`config.mk`:
```
export PLATFORM = ihp-sg13g2
export DESIGN_NAME = bsg_dmc_trace_bist
export DESIGN_NICKNAME = d
export VERILOG_FILES = /design/src/rtl/bsg_dmc_trace_bist.sv
export SDC_FILE = /design/constraint.sdc
export NUM_CORES = 1
export LEC_CHECK = 0
export ABC_AREA = 0
export BUFFER_PORTS_ARGS = -buffer_cell sg13g2_buf_2
export CELL_PAD_IN_SITES_DETAIL_PLACEMENT = 1
export CELL_PAD_IN_SITES_GLOBAL_PLACEMENT = 2
export CORE_UTILIZATION = 34
export DETAILED_ROUTE_END_ITERATION = 12
export HOLD_SLACK_MARGIN = 0.03
export PLACE_DENSITY_LB_ADDON = 0.12
export SLEW_MARGIN = 20
export SYNTH_ARGS = -nofsm -noshare
export SYNTH_HDL_FRONTEND = slang
export SYNTH_SLANG_ARGS = --single-unit
```
`constraint.sdc`:
```
create_clock -name clk_i -period 2.5 [get_ports clk_i]
set_input_delay 0.5 -clock clk_i [delete_from_list [all_inputs] [get_ports clk_i]]
set_output_delay 0.5 -clock clk_i [all_outputs]
set_load 0.01 [all_outputs]
```
`src/rtl/bsg_dmc_trace_bist.sv`:
```
// BIST traffic source and read-data checker for the DMC trace-replay port.
// Writes patterned bursts, reads the same addresses back, and checks every returned beat.
module bsg_dmc_trace_bist #(
    parameter int unsigned ui_addr_width_p = 28,
    parameter int unsigned ui_data_width_p = 32,
    parameter int unsigned burst_len_p     = 2,
    parameter int unsigned num_bursts_p    = 16,
    parameter int unsigned addr_stride_p   = 8,
    parameter int unsigned timeout_p       = 1024,
    parameter int unsigned err_width_p     = 16
) (
    input  logic                                             clk_i,
    input  logic                                             reset_n_i,
    input  logic                                             start_i,
    input  logic [ui_data_width_p-1:0]                       seed_i,
    input  logic [ui_addr_width_p-1:0]                       base_addr_i,
    output logic [3+ui_addr_width_p+ui_data_width_p-1:0]     trace_data_o,
    output logic                                             trace_v_o,
    input  logic                                             trace_ready_i,
    input  logic [ui_data_width_p-1:0]                       rd_data_i,
    input  logic                                             rd_v_i,
    output logic                                             rd_yumi_o,
    output logic                                             busy_o,
    output logic                                             done_o,
    output logic                                             pass_o,
    output logic                                             timeout_o,
    output logic [err_width_p-1:0]                           err_count_o
);

    localparam int unsigned addr_w_lp      = ui_addr_width_p;
    localparam int unsigned data_w_lp      = ui_data_width_p;
    localparam int unsigned entry_width_lp = 3 + addr_w_lp + data_w_lp;
    localparam int unsigned total_beats_lp = num_bursts_p * burst_len_p;
    localparam int unsigned burst_w_lp     = $clog2(num_bursts_p + 1);
    localparam int unsigned beat_w_lp      = $clog2(burst_len_p + 1);
    localparam int unsigned rx_w_lp        = $clog2(total_beats_lp + 1);
    localparam int unsigned idle_w_lp      = $clog2(timeout_p + 1);

    localparam logic [2:0] cmd_write_lp = 3'b000;
    localparam logic [2:0] cmd_read_lp  = 3'b001;

    typedef enum logic [2:0] {
        st_idle,
        st_write,
        st_read,
        st_wait,
        st_done
    } state_e;

    state_e                      state_r, state_n;
    logic [data_w_lp-1:0]        seed_r, seed_n;
    logic [addr_w_lp-1:0]        base_r, base_n;
    logic [burst_w_lp-1:0]       burst_r, burst_n;
    logic [beat_w_lp-1:0]        beat_r, beat_n;
    logic [rx_w_lp-1:0]          rx_r, rx_n;
    logic [idle_w_lp-1:0]        idle_r, idle_n;
    logic [err_width_p-1:0]      err_r, err_n;
    logic                        timeout_r, timeout_n;
    logic [entry_width_lp-1:0]   entry_r, entry_n;
    logic                        v_r, v_n;
    logic                        busy_r, busy_n;
    logic                        done_r, done_n;
    logic                        pass_r, pass_n;

    logic                        accept;
    logic                        start_ok;
    logic                        err_inc;
    logic [addr_w_lp-1:0]        addr_n;
    logic [data_w_lp-1:0]        wdata_n;

    // Returned data is never back-pressured.
    assign rd_yumi_o = rd_v_i;

    assign trace_data_o = entry_r;
    assign trace_v_o    = v_r;
    assign busy_o       = busy_r;
    assign done_o       = done_r;
    assign pass_o       = pass_r;
    assign timeout_o    = timeout_r;
    assign err_count_o  = err_r;

    always_comb begin
        state_n   = state_r;
        seed_n    = seed_r;
        base_n    = base_r;
        burst_n   = burst_r;
        beat_n    = beat_r;
        rx_n      = rx_r;
        idle_n    = idle_r;
        timeout_n = timeout_r;
        err_inc   = 1'b0;
        err_n     = err_r;
        v_n       = 1'b0;
        entry_n   = '0;
        busy_n    = 1'b0;
        done_n    = 1'b0;
        pass_n    = 1'b0;
        addr_n    = '0;
        wdata_n   = '0;

        accept   = v_r & trace_ready_i;
        start_ok = start_i & ((state_r == st_idle) | (state_r == st_done));

        // Checker: beats outside the read/wait window are unsolicited errors.
        if (rd_v_i) begin
            if ((state_r == st_read) || (state_r == st_wait)) begin
                err_inc = (rd_data_i != (seed_r + data_w_lp'(rx_r)));
                rx_n    = rx_r + rx_w_lp'(1);
            end else begin
                err_inc = 1'b1;
            end
        end
        if (err_inc && !(&err_r)) begin
            err_n = err_r + err_width_p'(1);
        end

        case (state_r)
            st_idle, st_done: begin
                if (start_ok) begin
                    seed_n    = seed_i;
                    base_n    = base_addr_i;
                    burst_n   = '0;
                    beat_n    = '0;
                    rx_n      = '0;
                    idle_n    = '0;
                    err_n     = '0;
                    timeout_n = 1'b0;
                    state_n   = st_write;
                end
            end
            st_write: begin
                if (accept) begin
                    if (beat_r == beat_w_lp'(burst_len_p - 1)) begin
                        beat_n = '0;
                        if (burst_r == burst_w_lp'(num_bursts_p - 1)) begin
                            burst_n = '0;
                            state_n = st_read;
                        end else begin
                            burst_n = burst_r + burst_w_lp'(1);
                        end
                    end else begin
                        beat_n = beat_r + beat_w_lp'(1);
                    end
                end
            end
            st_read: begin
                if (accept) begin
                    if (burst_r == burst_w_lp'(num_bursts_p - 1)) begin
                        idle_n  = '0;
                        state_n = st_wait;
                    end else begin
                        burst_n = burst_r + burst_w_lp'(1);
                    end
                end
            end
            st_wait: begin
                if (rx_n == rx_w_lp'(total_beats_lp)) begin
                    state_n = st_done;
                end else if (rd_v_i) begin
                    idle_n = '0;
                end else if (idle_r == idle_w_lp'(timeout_p - 1)) begin
                    timeout_n = 1'b1;
                    state_n   = st_done;
                end else begin
                    idle_n = idle_r + idle_w_lp'(1);
                end
            end
            default: state_n = st_idle;
        endcase

        // Registered outputs follow the next state so the entry stays put while stalled.
        addr_n  = base_n + addr_w_lp'(32'(burst_n) * addr_stride_p);
        wdata_n = seed_n + data_w_lp'(32'(burst_n) * burst_len_p + 32'(beat_n));
        if (state_n == st_write) begin
            v_n     = 1'b1;
            entry_n = {cmd_write_lp, addr_n, wdata_n};
        end else if (state_n == st_read) begin
            v_n     = 1'b1;
            entry_n = {cmd_read_lp, addr_n, data_w_lp'(0)};
        end
        busy_n = (state_n == st_write) | (state_n == st_read) | (state_n == st_wait);
        done_n = (state_n == st_done);
        pass_n = done_n & (err_n == '0) & ~timeout_n;
    end

    always_ff @(posedge clk_i or negedge reset_n_i) begin
        if (!reset_n_i) begin
            state_r   <= st_idle;
            seed_r    <= '0;
            base_r    <= '0;
            burst_r   <= '0;
            beat_r    <= '0;
            rx_r      <= '0;
            idle_r    <= '0;
            err_r     <= '0;
            timeout_r <= 1'b0;
            entry_r   <= '0;
            v_r       <= 1'b0;
            busy_r    <= 1'b0;
            done_r    <= 1'b0;
            pass_r    <= 1'b0;
        end else begin
            state_r   <= state_n;
            seed_r    <= seed_n;
            base_r    <= base_n;
            burst_r   <= burst_n;
            beat_r    <= beat_n;
            rx_r      <= rx_n;
            idle_r    <= idle_n;
            err_r     <= err_n;
            timeout_r <= timeout_n;
            entry_r   <= entry_n;
            v_r       <= v_n;
            busy_r    <= busy_n;
            done_r    <= done_n;
            pass_r    <= pass_n;
        end
    end

endmodule

```
# After elaboration in Yosys (flattened, before gate mapping)
# Index checks and enable logic that the tools add are counted.
# word_totals
input_bits	97
latch_bits	0
regBits	171
mem_count	0
rom_bits	0
output_inout_bits	85
ramBits	0
# classes
add_sub_neg	9
n_reduce_logical	9
muxes	50
shift	0
n_lt_le_gt_ge	0
n_mul	0
bitwise_logic	8
eq_ne	18
div_mod_pow	0
# op_table
cell	count
two-way mux 61 bit	2
two-way mux 11 bit	6
two-way mux 32 bit	2
two-way mux 28 bit	2
two-way mux 16 bit	3
one-hot mux 11 bit (3 select lines)	1
adder 32 x 6 -> 32 bit	1
adder 32 x 7 -> 32 bit	1
!= test 32 bit	1
two-way mux 5 bit	6
adder 28 x 8 -> 28 bit	1
two-way mux 3 bit	9
two-way mux 6 bit	4
adder 16 x 1 -> 16 bit, second input constant	1
zero test 16 bit	1
AND reduction 16 bit	1
one-hot mux 5 bit (3 select lines)	1
== test 3 x 2 -> 1 bit, second input constant	4
one-hot mux 3 bit (4 select lines)	1
adder 11 x 1 -> 11 bit, second input constant	1
== test 11 x 10 -> 1 bit, second input constant	1
two-way mux 1 bit	8
adder 6 x 2 -> 7 bit	1
adder 6 x 1 -> 6 bit, second input constant	1
other kinds (23)	34

# Longest topological paths before layout
# Gate-level depths: netlist of the first run.
# logic_depth
word_depth	11
mapped_depth	19
mapped_depth_nobuf	13

# Worst setup path before layout of the first run
# OpenSTA, ideal clock, no wires.
# synth_timing
path_kind	input -> register
from	in trace_ready_i
to	reg entry_r[20], in the netlist trace_data_o[20]
cell_stages	15
t_required_ps	2378
t_arrival_ps	2366
setup_slack_ps	12
path_buffers	3
cell_sequence	nand2_2 > nor4_2 > nor2_1 > nor2_1 > nor2_2 > xnor2_1 > a221oi_1 > or4_1 > buf_4 > a221oi_1 > buf_2 > buf_8 > nand4_1 > xor2_1 > nor2_1
# synth_via
elab_chain_len	6
word_cells_on_any_way	13
classes_between	add/sub (2); eq/ne (1); mux (9); bitwise (1)
# synth_rtl
element	line	rtl
start: declaration	19	input logic trace_ready_i,
AND 1 bit (*)	101	accept = v_r & trace_ready_i;
two-way mux 5 bit, or another cell as far along	147	if (accept) begin
one-hot mux 5 bit (3 select lines) / one-hot mux 2 bit (2 select lines) (equally long branches)	117	case (state_r)
adder 6 x 2 -> 7 bit	173	wdata_n = seed_n + data_w_lp'(32'(burst_n) * burst_len_p + 32'(beat_n));
adder 32 x 7 -> 32 bit	173	
two-way mux 61 bit (*)	174	if (state_n == st_write) begin
net entry_n[20]	59	logic [entry_width_lp-1:0] entry_r, entry_n;
end signal: assignment	212	entry_r <= entry_n;
end: declaration	59	
# Mark *: on every way through the listed nets, which the timed path passes. The rest lies on a longest branch.
# A chain may end at the register's enable or synchronous reset.

# Worst setup path in the final report of the first run
# layout_timing
from	reg seed_r[1]
to	reg pass_r, in the netlist pass_o
# layout_via
elab_chain_len	11
# layout_rtl
element	line	rtl
start: declaration	51	logic [data_w_lp-1:0] seed_r, seed_n;
start signal: assignment	204	seed_r <= seed_n;
adder 32 x 6 -> 32 bit (*)	107	err_inc = (rd_data_i != (seed_r + data_w_lp'(rx_r)));
!= test 32 bit (*)	107	
two-way mux 1 bit (*)	106	if ((state_r == st_read) || (state_r == st_wait)) begin
two-way mux 1 bit (*)	105	if (rd_v_i) begin
logical AND 1 bit (*)	113	if (err_inc && !(&err_r)) begin
two-way mux 16 bit (*)	113	
two-way mux 16 bit	119	if (start_ok) begin
two-way mux 16 bit (*)	117	
zero test 16 bit (*)	183	pass_n = done_n & (err_n == '0) & ~timeout_n;
AND 1 bit (*) (2 in series)	183	
net pass_n	63	logic pass_r, pass_n;
end signal: assignment	216	pass_r <= pass_n;
end: declaration	63	
# Marked as above.

==> results of run 1 <==
worst max-delay path: cells and delay by family (launching register included):
kind | cells | cell delay, ns
buf+inv | 4 | 0.52
simple gates | 7 | 0.94
flops | 1 | 0.21
mux | 1 | 0.22
compound gates | 4 | 0.49
cells by family (layout without fill, tap and decap cells):
| group | count (synthesis) | in the layout | synth area share, % |
|---|---|---|---|
| and+or+nand+nor | 463 | 463 | 23.5 |
| DFF | 168 | 168 | 45.3 |
| AOI/OAI and AO/OA | 160 | 160 | 9.39 |
| buffers and inverters | 130 | 590 | 6.66 |
| xor gates and xnor gates | 98 | 98 | 7.82 |
| muxes | 73 | 73 | 7.29 |
| other | 1 | 2 | 0.0399 |
repair_timing:
item                                    CTS  global route
endpoints found under the hold margin     0             0
pin swaps                                19            35
setup buffers                             7            33
gates resized for setup                   4            33
endpoints found under the setup margin    5            62
routing by layer:
layer   GRT usage (%)  part of all wire [%]
Metal4         0.0973                   2.6
Metal5              0                     0
Metal3           14.1                    45
Metal2           21.1                    52
synthesized netlist by cell type (9+ instances only):
cell,n
nand3_1,36
nor3_1,30
buf_2,20
nor4_1,10
nor2_1,108
and3_1,28
nand4_1,24
a21o_1,18
a21oi_1,46
inv_1,45
or2_1,18
buf_4,10
and2_1,42
xnor2_1,66
o21ai_1,53
buf_1,42
xor2_1,32
nand3b_1,13
a221oi_1,26
nand2b_1,9
and4_1,14
mux2_1,73
buf_8,10
nand2_1,82
a22oi_1,12
dfrbpq_1,168
nor2b_1,21
per-stage QoR:
step	power (mW)	hold WS [ns]	setup WS, ns	TNS, ns
final	12.5	0.274	0.00379	0
after global routing	13.3	0.295	-0.179	-1.97
after CTS	12.6	0.277	-0.0280	-0.0280
after detailed placement	9.66	0.267	-0.147	-2.46
after global placement	9.63	0.271	-0.113	-1.34
after floorplan	8.01	0.256	0.0119	0
where the power goes:
| group | switching, mW | internal, mW |
|---|---|---|
| logic | 2.29 | 1.95 |
| registers | 0.311 | 5.13 |
| clock network | 0.942 | 1.91 |
| total | 3.54 | 8.99 |
path summary, 6_finish.rpt:
kind                         endpoint        from  slack, ns
hold reg to reg            idle_r[10]  idle_r[10]       0.27
setup / recovery               pass_o   seed_r[1]      0.004
setup reg to reg               pass_o   seed_r[1]      0.004
max in group asynchronous   seed_r[9]   reset_n_i       1.43
min in group asynchronous  burst_r[2]   reset_n_i       0.40
hold / removal             idle_r[10]  idle_r[10]       0.27
flip-flops by register name, summed over array words and instances, names as in the netlist, 2 cells and up:
name,flops
seed_r,32
rx_r,6
idle_r,11
trace_data_o,61
burst_r,5
state_r,2
err_count_o,16
base_r,28
beat_r,2
cell type report:
| class | count | area [um^2] | share of cell area, % |
|---|---|---|---|
| Clock buffer | 49 | 1500 | 6.55 |
| Clock inverter | 8 | 43.5 | 0.190 |
| Inverter | 46 | 252 | 1.10 |
| Multi-Input combinational cell | 794 | 8790 | 38.3 |
| Sequential cell | 168 | 8240 | 35.9 |
| Tie cell | 2 | 14.5 | 0.0632 |
| Timing Repair Buffer | 487 | 4120 | 17.9 |
==> out/qor.csv, run 1 <==
stage;metric;value;unit
floorplan;Rows;60;
floorplan;num ports;182;
drt;Metal2 WL;24500;um
min_path;Hold Path Depth;1;
finish;fin nets;1645;
finish;most common cell after layout, fill and taps aside;buf_1;
synthesis;count of unique library cells instantiated by Yosys;39;
finish;Finished Core Util;43.9;%
setup_path;CP Cell Sequence;a22oi_1, nor4_2, buf_1, a21oi_2, a221oi_1, buf_2, mux2_2, a221oi_1, nand4_1, buf_2, nor4_2, buf_2, or3_1, and2_1, or4_1, and4_1;
place;port bufs;179;
floorplan;number of tapcells;0;
place;DP Cell Count;1458;
drt;Vias;9050;
synthesis;Mean Syn Cell Area;16.6;um^2
setup_path;Critical Path AT;2.75;ns
timing;fin crit share;99.8;%
pwr;pwr dens;546;nW/um^2
clocking;CTS H-tree depth;5;
flow_run;max-cap viol count;0;
timing;f_max;401;MHz
timing;RSZ-0062 raised after global routing;yes;
clocking;CTS root buf;buf_8;
synthesis;FF+latch count, synth;168;
floorplan;core area;52400;um^2
grt;first-pass GRT wire length;70400;um
drt;vias per cell;5.82;
clocking;Worst-Skew Late Latency;0.38;ns
drt;final WL;46700;um
finish;antenna cells;0;
run_status;outcome;complete, but fails checks;
clocking;clock sink count;168;
finish;most frequent cells in the layout;buf_1, buf_2, dfrbpq_1;
floorplan;Die Span X;266;um
floorplan;Die Y;266;um
floorplan;Starting Density;34.7;%
synthesis;Synth Warn #;1;
setup_path;CP peak stage delay;0.22;ns
setup_path;reg2reg path depth;16;
timing;final setup vio count;0;
finish;Finished Layout Cells;1554;
clocking;# hold bufs at CTS;0;
finish;synthesis-to-layout area growth;26.3;%
place;RePlAce Congestion;0.512;
synthesis;ys flop type;dfrbpq_1;
timing;Hold Violations, Final;0;
pwr;Static Leak;1840;nW
setup_path;Startpoint Class;flip-flop;
setup_path;most used cell, CP;buf_2;
synthesis;Mapped Area;18200;um^2
synthesis;sequential area share after synthesis;45.3;%
place;Final HPWL DP;37800;um
grt;grt ovf;0;
finish;layout cell share with drive strength beyond 1;20.5;%
drt;Iter 0 DRT Violations;383;
clocking;Max Root-Sink Buffers;3;
timing;Relative slew margins;89.0;%
drt;WL Metal3;21000;um
timing;crit path time final;2.50;ns
finish;filler instances;3696;
floorplan;die area;70900;um^2
synthesis;Synth top area share;45.3;%
place;Placed Area;21000;um^2
setup_path;Crit path required time;2.76;ns
drt;number of nets with antenna violations after routing;0;
setup_path;crit-path max FO;4;
drt;Routed Metal4 length;1210;um
finish;post-route cell area;23000;um^2
synthesis;Synth area leaders;dfrbpq_1, mux2_1, xnor2_1, nor2_1, nand2_1;
grt;initial antenna violation count;0;
grt;largest net degree at the start of global routing;17;
timing;Least-Margin Pin Slew;0.276;ns
pwr;VDD IR max;25.4;mV
timing;Slew Limit Fails;0;
setup_path;CP Class;reg -> reg;
drt;wire per inst;30.1;um
min_path;worst hold path class;reg -> reg;
timing;max-fanout violation count;1;
grt;vias in the first global route;9920;
drt;DRC errors left;0;
clocking;Num CTS Buffers;49;
run_status;failing checks;max-fanout violations;
clocking;Worst-path clk slew;0.03;ns
setup_path;Max stage delay cell, worst path;mux2_2;
clocking;CTS tree;done;
timing;clock skew after layout;0.00837;ns
synthesis;Post-Syn Instances;1093;
grt;GRT Overall Usage;8.65;%
setup_path;CP endpoint kind;flip-flop;
synthesis;largest area contributor in the netlist;dfrbpq_1;
drt;router iterations before antenna repair;4;
(Power assumes the default switching activity.)
==> run 2: changes to the inputs <==
--- a/config.mk
+++ b/config.mk
@@ -9,8 +9,10 @@
 export BUFFER_PORTS_ARGS = -buffer_cell sg13g2_buf_2
 export CELL_PAD_IN_SITES_DETAIL_PLACEMENT = 1
 export CELL_PAD_IN_SITES_GLOBAL_PLACEMENT = 2
+export CORE_MARGIN = 35
 export CORE_UTILIZATION = 34
 export DETAILED_ROUTE_END_ITERATION = 12
+export GPL_TIMING_DRIVEN = 1
 export HOLD_SLACK_MARGIN = 0.03
 export PLACE_DENSITY_LB_ADDON = 0.12
 export SLEW_MARGIN = 20
==> constraint.sdc (replaced) <==
create_clock -name clk_i -period 2.5 [get_ports clk_i]
set_input_delay 0.125 -clock clk_i [delete_from_list [all_inputs] [get_ports clk_i]]
set_output_delay 0.125 -clock clk_i [all_outputs]
set_load 0.01 [all_outputs]
==> run 2 against run 1 <==
The flow finishes with violations (max-fanout violations, negative setup slack). Flip-flop and latch count unchanged. Combinational power decreased by 3%. Design area increased by 0.39%. Highest routed layer unchanged. Clock power about the same. Sequential share of layout area decreased by 0.17 points. Setup slack got worse by 0.091 ns. Final cell count decreased by 3.2%. Sequential power about the same.
==> out/qor.csv, run 2 (synthesized netlist as in run 1, its figures left out) <==
stage;metric;value;unit;change
run_status;outcome;complete, but fails checks;;unchanged
run_status;failing checks;max-fanout violations, negative setup slack;;was max-fanout violations
setup_path;worst path bufs/invs;5;;was 4
grt;GRT Overall Usage;7.08;%;was 8.65%
finish;layout cell share with drive strength beyond 1;20.7;%;was 20.5%
timing;crit path time final;2.59;ns;was 2.50 ns
min_path;min-delay src;seed_i[5];;was idle_r[10]
grt;grt ovf;0;;unchanged
clocking;CTS tree;done;;unchanged
drt;wire per inst;33.1;um;was 30.1 um
clocking;Worst-path clk slew;0.03;ns;about the same
pwr;Static Leak;1850;nW;was 1840 nW
clocking;Max Root-Sink Buffers;3;;unchanged
drt;DRC errors left;0;;unchanged
clocking;CTS root buf;buf_8;;unchanged
finish;synthesis-to-layout area growth;26.8;%;was 26.3%
drt;Iter 0 DRT Violations;398;;was 383
pwr;total power;12.4;mW;was 12.5 mW
min_path;worst hold path class;in -> reg;;was reg -> reg
timing;Fin Setup TNS;-0.250;ns;was 0 ns
grt;largest net degree at the start of global routing;17;;unchanged
pwr;VDD IR max;6.75;mV;was 25.4 mV
floorplan;Die Y;301;um;was 266 um
floorplan;Starting Density;34.7;%;unchanged
place;Final HPWL DP;40200;um;was 37800 um
grt;first-pass GRT wire length;73000;um;was 70400 um
setup_path;crit-path max FO;4;;unchanged
floorplan;Rows;60;;unchanged
finish;filler instances;3618;;was 3696
finish;antenna cells;0;;unchanged
place;Placed Area;20200;um^2;was 21000 um^2
floorplan;core area;52400;um^2;unchanged
setup_path;CP endpoint kind;flip-flop;;unchanged
timing;max-fanout violation count;1;;unchanged
finish;most frequent cells in the layout;buf_2, dfrbpq_1, buf_1;;was buf_1, buf_2, dfrbpq_1
drt;vias per cell;5.97;;was 5.82
setup_path;CP peak stage delay;0.21;ns;was 0.22 ns
finish;max reg flops;61;;unchanged
setup_path;CP Class;reg -> reg;;unchanged
timing;Hold Violations, Final;0;;unchanged
timing;Final Hold Slack;0.0555;ns;was 0.274 ns
finish;fin nets;1596;;was 1645
finish;most common cell after layout, fill and taps aside;buf_2;;was buf_1
setup_path;reg2reg path depth;17;;was 16
setup_path;Worst R2R Setup Slack;-0.09;ns;was 0.004 ns
timing;f_max;387;MHz;was 401 MHz
finish;post-route cell area;23100;um^2;was 23000 um^2
place;port bufs;179;;unchanged
pwr;pwr dens;539;nW/um^2;was 546 nW/um^2
timing;setup ws final;-0.0868;ns;was 0.00379 ns
clocking;Worst-Skew Late Latency;0.38;ns;about the same
timing;Least-Margin Pin Slew;0.305;ns;was 0.276 ns
timing;fin crit share;103;%;was 99.8%
clocking;CTS H-tree depth;5;;unchanged
drt;Vias;8989;;was 9050
floorplan;number of tapcells;0;;unchanged
drt;number of nets with antenna violations after routing;0;;unchanged
floorplan;die area;90700;um^2;was 70900 um^2
setup_path;Startpoint Class;flip-flop;;unchanged
timing;clock skew after layout;0.0194;ns;was 0.00837 ns
timing;final setup vio count;6;;was 0
setup_path;Critical Path AT;2.84;ns;was 2.75 ns
setup_path;origin of the critical flop-to-flop path;seed_r[12];;was seed_r[1]
grt;initial antenna violation count;0;;unchanged
floorplan;num ports;182;;unchanged
flow_run;max-cap viol count;0;;unchanged
setup_path;CP Cell Sequence;nand4_1, buf_2, nor4_2, nand3_1, a221oi_1, buf_2, mux2_2, a221oi_1, nand4_1, buf_2, nor4_2, buf_2, buf_1, or3_1, nor2_2, or4_1, and4_1;;was a22oi_1, nor4_2, buf_1, a21oi_2, a221oi_1, buf_2, mux2_2, a221oi_1, nand4_1, buf_2, nor4_2, buf_2, or3_1, and2_1, or4_1, and4_1
grt;vias in the first global route;9906;;was 9920
clocking;Num CTS Buffers;49;;unchanged
min_path;Min-Delay Endpoint;seed_r[5];;was idle_r[10]
setup_path;Crit path depth;17;;was 16
floorplan;Die Span X;301;um;was 266 um
timing;Relative slew margins;87.8;%;was 89.0%
setup_path;worst r2r dst;pass_o;;unchanged
place;RePlAce Congestion;0.538;;was 0.512
timing;RSZ-0062 raised after global routing;yes;;unchanged
min_path;Hold Path Depth;2;;was 1
drt;router iterations before antenna repair;4;;unchanged
setup_path;delay-heaviest family, CP;simple AND/OR/NAND/NOR gates;;unchanged
setup_path;Max stage delay cell, worst path;mux2_2;;unchanged
drt;final WL;49800;um;was 46700 um
clocking;clock sink count;168;;unchanged
setup_path;Crit path required time;2.75;ns;was 2.76 ns
setup_path;most used cell, CP;buf_2;;unchanged
timing;Slew Limit Fails;0;;unchanged
==> run 2: per-layer routing <==
layer | share of wire, % | wire length (um) | track usage, % | up-vias
Metal4 | 2.0 | 992 | 0.0703 | 0
Metal1 | - | - | - | 4705
Metal2 | 51 | 25500 | 16.6 | 4174
Metal3 | 47 | 23400 | 12.1 | 110
Metal5 | 0 | 0 | 0 | -
==> run 2: cell type report <==
type	instances	area, um^2	area share, %
repair buffers	438	4220	18.3
tie cells	2	14.5	0.0630
multi-input cells	794	8780	38.1
clock buffers	49	1500	6.52
inverters	46	256	1.11
flip-flops and latches	168	8230	35.7
clock inverters	8	43.5	0.189
==> run 2: power by group <==
part | switching, mW | internal, mW
registers | 0.331 | 5.13
logic | 2.25 | 1.86
clock network | 0.946 | 1.91
total | 3.53 | 8.89
==> run 2: metrics by stage <==
stage / worst slack, ns / util, % / instances
after floorplan: 0.125 / - / 1094
after global placement: -0.269 / 38.5 / 1359
after detailed placement: -0.243 / 38.5 / 1359
after CTS: -0.0263 / 43.3 / 1475
after global routing: -0.241 / 44.0 / 1505
final: -0.0868 / 44.0 / 1505
==> run 2: repair_timing <==
action                                  CTS  global route
pin swaps                                 7            24
setup buffers                             6            30
endpoints found under the setup margin   22            54
gates resized for setup                   3            36
hold buffers                             53             0
hold endpoints to repair                 57             0
==> run 2: worst max path at each step <==
stage / slack [ns] / endpoint / start
floorplan: 0.12 / pass_o / seed_r[21]
global placement: -0.27 / pass_o / seed_r[10]
detailed placement: -0.24 / pass_o / seed_r[10]
CTS: -0.03 / pass_o / seed_r[16]
global route: -0.24 / err_count_o[4] / seed_r[10]
finish: -0.09 / pass_o / seed_r[12]
==> run 3: changes to the inputs <==
--- a/config.mk
+++ b/config.mk
@@ -6,15 +6,16 @@
 export NUM_CORES = 1
 export LEC_CHECK = 0
 export ABC_AREA = 0
-export BUFFER_PORTS_ARGS = -buffer_cell sg13g2_buf_2
 export CELL_PAD_IN_SITES_DETAIL_PLACEMENT = 1
 export CELL_PAD_IN_SITES_GLOBAL_PLACEMENT = 2
 export CORE_MARGIN = 35
-export CORE_UTILIZATION = 34
+export CORE_UTILIZATION = 38
 export DETAILED_ROUTE_END_ITERATION = 12
+export DONT_BUFFER_PORTS = 1
 export GPL_TIMING_DRIVEN = 1
 export HOLD_SLACK_MARGIN = 0.03
 export PLACE_DENSITY_LB_ADDON = 0.12
+export SKIP_LAST_GASP = 1
 export SLEW_MARGIN = 20
 export SYNTH_ARGS = -nofsm -noshare
 export SYNTH_HDL_FRONTEND = slang
==> run 3 against run 2 <==
The flow finishes with violations (negative hold slack, max-fanout violations). Clock power barely moved. Clock skew fell by 0.0040 ns. First-iteration DRC count fell by 5.5%. Final cell count fell by 12%. Critical endpoint unchanged. Largest power group unchanged.
==> out/qor.csv, run 3 (synthesized netlist as in run 1, its figures left out) <==
stage;metric;value;unit;change
timing;setup ws final;0.0475;ns;was -0.0868 ns
timing;Slew Limit Fails;0;;unchanged
drt;DRC errors left;0;;unchanged
run_status;outcome;complete, but fails checks;;unchanged
finish;synthesis-to-layout area growth;18.2;%;was 26.8%
place;Final HPWL DP;36400;um;was 40200 um
pwr;sw power;3.43;mW;was 3.53 mW
floorplan;Starting Density;38.6;%;was 34.7%
timing;clock skew after layout;0.0154;ns;was 0.0194 ns
setup_path;Startpoint Class;flip-flop;;unchanged
pwr;pwr dens;560;nW/um^2;was 539 nW/um^2
pwr;Clock Power Share;23.8;%;was 23.0%
floorplan;Rows;57;;was 60
drt;WL Metal3;22600;um;was 23400 um
clocking;Worst-path clk slew;0.03;ns;about the same
run_status;failing checks;negative hold slack, max-fanout violations;;was max-fanout violations, negative setup slack
clocking;CTS H-tree depth;5;;unchanged
floorplan;Die Span X;289;um;was 301 um
drt;Routed Metal4 length;545;um;was 992 um
pwr;VDD IR max;13.0;mV;was 6.75 mV
setup_path;CP Cell Sequence;a22oi_1, buf_1, nor4_2, buf_1, a21oi_2, a221oi_1, buf_2, mux2_1, a221oi_1, nand4_1, buf_2, nor4_2, buf_2, nor2_2, a21o_1, a221oi_1, and4_1;;was nand4_1, buf_2, nor4_2, nand3_1, a221oi_1, buf_2, mux2_2, a221oi_1, nand4_1, buf_2, nor4_2, buf_2, buf_1, or3_1, nor2_2, or4_1, and4_1
timing;max-fanout violation count;1;;unchanged
finish;most common cell after layout, fill and taps aside;dfrbpq_1;;was buf_2
drt;vias per cell;6.34;;was 5.97
pwr;Switching Fraction;28.5;%;was 28.4%
finish;most frequent cells in the layout;dfrbpq_1, buf_1, nor2_1;;was buf_2, dfrbpq_1, buf_1
floorplan;num ports;182;;unchanged
setup_path;Crit path depth;17;;unchanged
grt;GRT Overall Usage;7.36;%;was 7.08%
setup_path;worst path bufs/invs;5;;unchanged
grt;first-pass GRT wire length;70200;um;was 73000 um
finish;layout cell share with drive strength beyond 1;9.92;%;was 20.7%
min_path;worst hold path class;in -> async;;was in -> reg
setup_path;CP peak stage delay;0.22;ns;was 0.21 ns
drt;Vias;8372;;was 8989
timing;Relative slew margins;88.3;%;was 87.8%
finish;Finished Layout Cells;1320;;was 1505
floorplan;die area;83400;um^2;was 90700 um^2
drt;Metal2 WL;25300;um;was 25500 um
setup_path;Max stage delay cell, worst path;dfrbpq_2;;was mux2_2
finish;Reg area;8240;um^2;was 8230 um^2
flow_run;max-cap viol count;0;;unchanged
clocking;Max Root-Sink Buffers;3;;unchanged
finish;antenna cells;0;;unchanged
setup_path;Crit path required time;2.75;ns;about the same
pwr;Internal;8.60;mW;was 8.89 mW
place;DP Cell Count;1148;;was 1359
pwr;Seq pwr share;47.1;%;was 43.9%
pwr;Static Leak;1630;nW;was 1850 nW
timing;f_max;408;MHz;was 387 MHz
floorplan;core area;47100;um^2;was 52400 um^2
drt;wire per inst;36.7;um;was 33.1 um
grt;grt ovf;0;;unchanged
setup_path;reg2reg path depth;17;;unchanged
drt;number of nets with antenna violations after routing;0;;unchanged
drt;Iter 0 DRT Violations;376;;was 398
floorplan;Die Y;289;um;was 301 um
setup_path;Critical Path AT;2.70;ns;was 2.84 ns
drt;final WL;48400;um;was 49800 um
grt;largest net degree at the start of global routing;99;;was 17
drt;router iterations before antenna repair;4;;unchanged
place;Setup WS pre-CTS;-0.0681;ns;was -0.243 ns
grt;vias in the first global route;9044;;was 9906
floorplan;number of tapcells;0;;unchanged
setup_path;CP endpoint kind;flip-flop;;unchanged
pwr;combinational share of power;29.1;%;was 33.1%
finish;fin nets;1411;;was 1596
place;port bufs;0;;was 179
timing;crit path time final;2.45;ns;was 2.59 ns
clocking;clock sink count;168;;unchanged
setup_path;delay-heaviest family, CP;compound AO/OA/AOI/OAI gates;;was simple AND/OR/NAND/NOR gates
place;Placed Area;18300;um^2;was 20200 um^2
timing;fin crit share;98.1;%;was 103%
clocking;CTS root buf;buf_8;;unchanged
setup_path;crit-path max FO;5;;was 4
finish;multi-input logic area;8830;um^2;was 8780 um^2
timing;Final Hold Slack;-0.0916;ns;was 0.0555 ns
clocking;Num CTS Buffers;49;;unchanged
clocking;Worst-Skew Late Latency;0.38;ns;about the same
timing;RSZ-0062 raised after global routing;yes;;unchanged
timing;Hold Violations, Final;92;;was 0
grt;initial antenna violation count;0;;unchanged
finish;filler instances;3133;;was 3618
clocking;CTS tree;done;;unchanged
finish;post-route cell area;21500;um^2;was 23100 um^2
place;RePlAce Congestion;0.539;;was 0.538
setup_path;CP Class;reg -> reg;;unchanged
timing;final setup vio count;0;;was 6
finish;max reg flops;61;;unchanged
timing;Least-Margin Pin Slew;0.293;ns;was 0.305 ns
-- run 3: per-layer routing --
metal	track usage (%)	part of all wire, %
Metal2	17.5	52
Metal3	12.4	47
Metal4	0.116	1.1
Metal5	0	0
-- run 3: area by class of cell --
cell class / instances / area share, %
Tie cell: 2 / 0.0675
Multi-Input combinational cell: 794 / 41.1
Sequential cell: 168 / 38.3
Clock buffer: 49 / 7.00
Inverter: 46 / 1.17
Timing Repair Buffer: 253 / 12.1
Clock inverter: 8 / 0.203
-- run 3: final timing paths --
check,startpoint,endpoint,slack [ns]
max in group asynchronous,reset_n_i,base_r[11],1.38
worst max-delay path,seed_r[1],pass_o,0.05
min in group clk_i,seed_i[25],seed_r[25],0.05
worst min-delay path,reset_n_i,trace_data_o[4],-0.09
worst min register to register,idle_r[10],idle_r[10],0.27
worst max register to register,seed_r[1],pass_o,0.05
-- run 3: metrics by stage --
stage / util, % / setup TNS (ns) / total power, mW
2_1_floorplan: - / 0 / 8.01
3_3_place_gp: 38.9 / -0.215 / 9.00
3_5_place_dp: 38.9 / -0.521 / 9.01
4_1_cts: 44.6 / 0 / 12.0
5_1_grt: 45.7 / -0.675 / 12.7
6_report: 45.7 / 0 / 12.0
-- run 3: repair_timing --
| item | 4_1_cts | 5_1_grt |
|---|---|---|
| pin swaps | 3 | 40 |
| hold endpoints to repair | 134 | 1 |
| hold buffers | 65 | 1 |
| gates resized for setup | 4 | 40 |
| setup buffers | 5 | 33 |
| endpoints found under the setup margin | 22 | 67 |
-- run 3: power groups by stage --
stage	sequential (mW)	combinational (mW)	clock [mW]
floorplan	5.51	2.50	0
global placement	5.73	3.27	0
detailed placement	5.72	3.29	0
CTS	5.71	3.42	2.91
global route	5.78	3.93	3.02
finish	5.67	3.51	2.86
